==> src/rtl/ram_dma_copier.sv <==
// ram_dma_copier
// Word-granular DMA copy engine sharing the data-RAM port with the CPU.
// It copies len_words 32-bit words from src_addr to dst_addr by alternating
// RAM reads and writes. It only advances while the arbiter asserts bus_gnt.
//
// Ports:
//   clk, rst            system clock, asynchronous active-high reset
//   start               one-cycle request, only honoured in IDLE
//   src_addr, dst_addr  byte addresses, low two bits dropped on capture
//   len_words           number of words to copy (0 = no RAM access)
//   fill_mode,
//   fill_value          only with DMA_FILL_EN: write fill_value instead of copying
//   bus_gnt             arbiter grant for the data-RAM port
//   busy, done          status; done is a one-cycle completion pulse
//   ram_*               RAM initiator port; read data is valid in the same cycle
//
// Optional feature macro: DMA_FILL_EN (fill mode). The default build is copy-only.
//
// state  | meaning
// IDLE   | waiting for start
// CHECK  | zero-length test on the captured count
// READ   | fetch one source word into the buffer (needs grant)
// WRITE  | store the buffer to the destination (needs grant)
// DONE   | one-cycle done pulse
module ram_dma_copier #(
  parameter int ADDR_W = 32,
  parameter int DATA_W = 32,
  parameter int LEN_W  = 16
) (
  input  logic                clk,
  input  logic                rst,
  input  logic                start,
  input  logic [ADDR_W-1:0]   src_addr,
  input  logic [ADDR_W-1:0]   dst_addr,
  input  logic [LEN_W-1:0]    len_words,
`ifdef DMA_FILL_EN
  input  logic                fill_mode,
  input  logic [DATA_W-1:0]   fill_value,
`endif
  input  logic                bus_gnt,
  output logic                busy,
  output logic                done,
  output logic                ram_ce_o,
  output logic                ram_we_o,
  output logic [DATA_W/8-1:0] ram_sel_o,
  output logic [ADDR_W-1:0]   ram_addr_o,
  output logic [DATA_W-1:0]   ram_data_o,
  input  logic [DATA_W-1:0]   ram_data_i
);

  typedef enum logic [2:0] {S_IDLE, S_CHECK, S_READ, S_WRITE, S_DONE} state_t;

  localparam logic [ADDR_W-1:0] WORD_STEP  = ADDR_W'(4);
  localparam logic [ADDR_W-1:0] ALIGN_MASK = ~ADDR_W'(3);

  state_t             state;
  logic [ADDR_W-1:0]  src;
  logic [ADDR_W-1:0]  dst;
  logic [LEN_W-1:0]   count;
  logic [DATA_W-1:0]  buffer;

`ifdef DMA_FILL_EN
  logic fill_q;
`else
  localparam logic fill_q = 1'b0;
`endif

  always_ff @(posedge clk or posedge rst) begin
    if (rst) begin
      state  <= S_IDLE;
      src    <= '0;
      dst    <= '0;
      count  <= '0;
      buffer <= '0;
      busy   <= 1'b0;
      done   <= 1'b0;
`ifdef DMA_FILL_EN
      fill_q <= 1'b0;
`endif
    end else begin
      done <= 1'b0;
      case (state)
        S_IDLE: begin
          if (start) begin
            src   <= src_addr & ALIGN_MASK;
            dst   <= dst_addr & ALIGN_MASK;
            count <= len_words;
`ifdef DMA_FILL_EN
            // Fill mode preloads the buffer once; WRITE then repeats it.
            fill_q <= fill_mode;
            if (fill_mode) buffer <= fill_value;
`endif
            busy  <= 1'b1;
            state <= S_CHECK;
          end
        end
        S_CHECK: begin
          if (count == '0) begin
            busy  <= 1'b0;
            done  <= 1'b1;
            state <= S_DONE;
          end else begin
            state <= fill_q ? S_WRITE : S_READ;
          end
        end
        S_READ: begin
          if (bus_gnt) begin
            buffer <= ram_data_i;
            src    <= src + WORD_STEP;
            state  <= S_WRITE;
          end
        end
        S_WRITE: begin
          if (bus_gnt) begin
            dst   <= dst + WORD_STEP;
            count <= count - LEN_W'(1);
            if (count == LEN_W'(1)) begin
              busy  <= 1'b0;
              done  <= 1'b1;
              state <= S_DONE;
            end else begin
              state <= fill_q ? S_WRITE : S_READ;
            end
          end
        end
        S_DONE:  state <= S_IDLE;
        default: state <= S_IDLE;
      endcase
    end
  end

  // RAM port is combinational so a granted access happens in the grant cycle;
  // every field stays zero unless ce is asserted.
  always_comb begin
    ram_ce_o   = 1'b0;
    ram_we_o   = 1'b0;
    ram_sel_o  = '0;
    ram_addr_o = '0;
    ram_data_o = '0;
    if (bus_gnt && state == S_READ) begin
      ram_ce_o   = 1'b1;
      ram_sel_o  = '1;
      ram_addr_o = src;
    end else if (bus_gnt && state == S_WRITE) begin
      ram_ce_o   = 1'b1;
      ram_we_o   = 1'b1;
      ram_sel_o  = '1;
      ram_addr_o = dst;
      ram_data_o = buffer;
    end
  end

endmodule

==> config.mk <==
export PLATFORM = ihp-sg13g2
export DESIGN_NAME = ram_dma_copier
export DESIGN_NICKNAME = d
export VERILOG_FILES = /design/src/rtl/ram_dma_copier.sv
export SDC_FILE = /design/constraint.sdc
export NUM_CORES = 1
export LEC_CHECK = 0
export ABC_CLOCK_PERIOD_IN_PS = 7800
export BUFFER_PORTS_ARGS = -buffer_cell sg13g2_buf_2
export CAP_MARGIN = 40
export CORE_UTILIZATION = 32
export CTS_CLUSTER_SIZE = 4
export DETAILED_ROUTE_END_ITERATION = 8
export GPL_TIMING_DRIVEN = 0
export PLACE_DENSITY = 0.52
export SLEW_MARGIN = 20
export SYNTH_ARGS = -nofsm -noshare
export SYNTH_HDL_FRONTEND = slang
export SYNTH_SLANG_ARGS = --single-unit
==> constraint.sdc <==
create_clock -name clk -period 7.8 [get_ports clk]
set_input_delay 1.56 -clock clk [delete_from_list [all_inputs] [get_ports clk]]
set_output_delay 1.56 -clock clk [all_outputs]
set_load 0.02 [all_outputs]
==> metrics <==
status finished, violations left; violated checks max-fanout violations; RSZ-0062 raised after global routing no; Least-Margin Pin Slew 0.448 ns; core area between 0.03 and 0.04 mm^2; peak supply drop slightly below 3000 uV; average size of a mapped cell 14.8 um^2; sequential area share after synthesis 0.444; Rel. slew slack 0.821; H-Tree Level Count 5; CP max FO 8; Routed Antenna Nets 0; CTS tree done; area fraction of the dominant cell type after synthesis 0.444; Final min period 4.88 ns; fmax 205 MHz; mapped cell area approximately 0.012 mm^2; Placer Congestion 0.541; CP Data Arrival Time 3.32 ns; Period Utilization, post-route 0.625; largest net degree at the start of global routing 17; Clock Latency Late Sink 0.37 ns; Req. time, crit path 6.24 ns; Total GRT Usage 0.0957; gr ovfl total 0; CTS Buffer Depth 3; Ys Warns 1; final WL 39600 um; Max Slew Vio Count 0; worst clock skew 0.00622 ns; Antenna Cells 0; Buffers on Ports 181; HPWL Detailed between 30000 and 40000 um; worst setup path class input pin to output port; Die Width 232 um; Clock Sinks approximately 110; flops & latches, synth around 110; Site Rows 51; die area 0.0540 mm^2; IO Count 188; main area contributors after synthesis dfrbpq_1 (44%), o21ai_1 (9.0%), mux2_1 (5.4%), buf_1 (3.8%), a22oi_1 (3.4%); share of cells above drive strength 1 0.219; number of max-fanout violations in the final report 1; clock-pin slew on the worst setup and hold paths around 0.020 ns; Leakage 1450 nW; worst min-delay path class register to register; Post CTS Setup Buffer Count 0; post-route setup TNS 0 ns; cell taking the most area after synthesis dfrbpq_1; Initial DRC Count 434; drt drc 0; Hold-fix buffers, CTS 0; Area after DPL 0.0147 mm^2; Final Cell Area 0.0162 mm^2; via count ~7500; Most used DFF post-synth dfrbpq_1; WL/cell approximately 34 um; power per standard cell area 152 mW/mm^2; crit path launch bus_gnt; initial antenna violation count 0; CTS resizes 0; kind of start point of the critical path input pin; vias per cell 6.43; drt first pass iters 5; layout net count 1264; Hold Violations, Final 0; Distinct cells, synth 31; total of fill cells in the finished design 2408; HP Start state[2]$_DFFE_PP0P_; Max-Cap Viols 0; Worst setup EP type output port; Num CTS Buffers 49; TAP cells 0; Initial Utilization 0.329; reg2reg start state[1]$_DFFE_PP0P_; Final Setup Violations 0; synth-to-layout area growth 30.3%; first-pass GRT wire length 57700 um; vias in the first global route 7580; Die Ht 232 um; Syn Inst Count 840; CTS root buf buf_8
## layout by cell type (no fill, tap or decap), types with 13 or more instances in the layout
cell type / Yosys / final
and3_1: 13 / 13
buf_8: 1 / 34
nand2_1: 48 / 48
inv_1: 69 / 84
a22oi_1: 39 / 39
nand4_1: 28 / 28
dfrbpq_1: 113 / 113
a21oi_1: 40 / 40
buf_16: 0 / 16
buf_2: 13 / 194
a221oi_1: 17 / 17
buf_1: 65 / 140
nor3_1: 28 / 28
a21o_1: 13 / 13
o21ai_1: 124 / 124
nor2_1: 44 / 44
mux2_1: 37 / 37
nand3_1: 30 / 30
nor4_1: 20 / 20
and2_1: 44 / 44
## worst max-delay path, cell delays in order
cell,delay [ns]
buf_2,0.08
nand2_1,0.06
buf_1,0.12
buf_1,0.18
nor2_1,0.16
buf_1,0.14
buf_1,0.26
buf_1,0.17
buf_1,0.23
nand2_1,0.11
o21ai_1,0.09
buf_2,0.16
## cell usage after synthesis, drive strengths merged, types with 10 or more instances
| master | count |
|---|---|
| a21o | 13 |
| a21oi | 40 |
| a221oi | 17 |
| a22oi | 39 |
| and2 | 44 |
| and3 | 13 |
| buf | 83 |
| dfrbpq | 113 |
| inv | 69 |
| mux2 | 37 |
| nand2 | 49 |
| nand2b | 10 |
| nand3 | 30 |
| nand4 | 28 |
| nor2 | 45 |
| nor3 | 28 |
| nor4 | 24 |
| o21ai | 124 |
## area by class of cell
cell class | count | area (um^2) | area share
Buffer | 83 | 671 | 0.0413
Clock buffer | 49 | 1500 | 0.0926
Clock inverter | 15 | 81.6 | 0.00503
Inverter | 69 | 376 | 0.0231
Multi-Input combinational cell | 574 | 5870 | 0.362
Sequential cell | 113 | 5540 | 0.341
Tie cell | 2 | 14.5 | 0.000894
Timing Repair Buffer | 256 | 2190 | 0.135
## through the flow
step,setup slack [ns],cells,power [W],utilization,hold slack [ns]
after detailed placement,2.91,1097,0.00161,0.386,0.289
after global placement,2.95,1022,0.00160,0.372,0.288
after CTS,2.91,1161,0.00247,0.428,0.306
after floorplan,3.83,841,0.00141,-,0.271
after global routing,2.72,1161,0.00258,0.428,0.314
final,2.92,1161,0.00248,0.428,0.304
## path summary, 6_finish.rpt
check,slack [ns],depth (start not counted),to
worst max register to register,5.65,13,src[10]$_DFFE_PP0P_
worst min register to register,0.30,2,state[1]$_DFFE_PP0P_
worst min-delay path,0.30,2,state[1]$_DFFE_PP0P_
max in group asynchronous,5.47,6,buffer[9]$_DFFE_PP0P_
min in group asynchronous,1.78,4,src[31]$_DFFE_PP0P_
worst max-delay path,2.92,12,ram_addr_o[28]
## metal layers
layer / vias to the layer above / track usage / share of wire / wire length [um]
Metal1: 3700 / - / - / -
Metal2: 3564 / 0.215 / 0.47 / 18600
Metal3: 204 / 0.170 / 0.50 / 19700
Metal4: 0 / 0.00177 / 0.034 / 1330
Metal5: - / 0 / 0 / 0
## flip-flops by register name (all words and copies together) (netlist names)
| register | count |
|---|---|
| buffer | 32 |
| dst | 30 |
| src | 30 |
| count | 16 |
| state | 3 |
| busy | 1 |
| done | 1 |
## power breakdown
group / switching [W] / total, W / internal [W]
combinational: 0.000311 / 0.000514 / 0.000204
clock: 0.000249 / 0.000863 / 0.000612
sequential: 0.0000964 / 0.00110 / 0.00100
## cells by family (layout without fill, tap and decap cells)
group	count (synthesis)	count (layout)	synth area share
AOI/OAI and AO/OA	233	233	0.186
muxes	37	37	0.0539
buffers and inverters	152	472	0.0840
other	1	2	0.000582
DFF	113	113	0.444
and+or+nand+nor	304	304	0.231
Power figures use the tool's default switching activity.
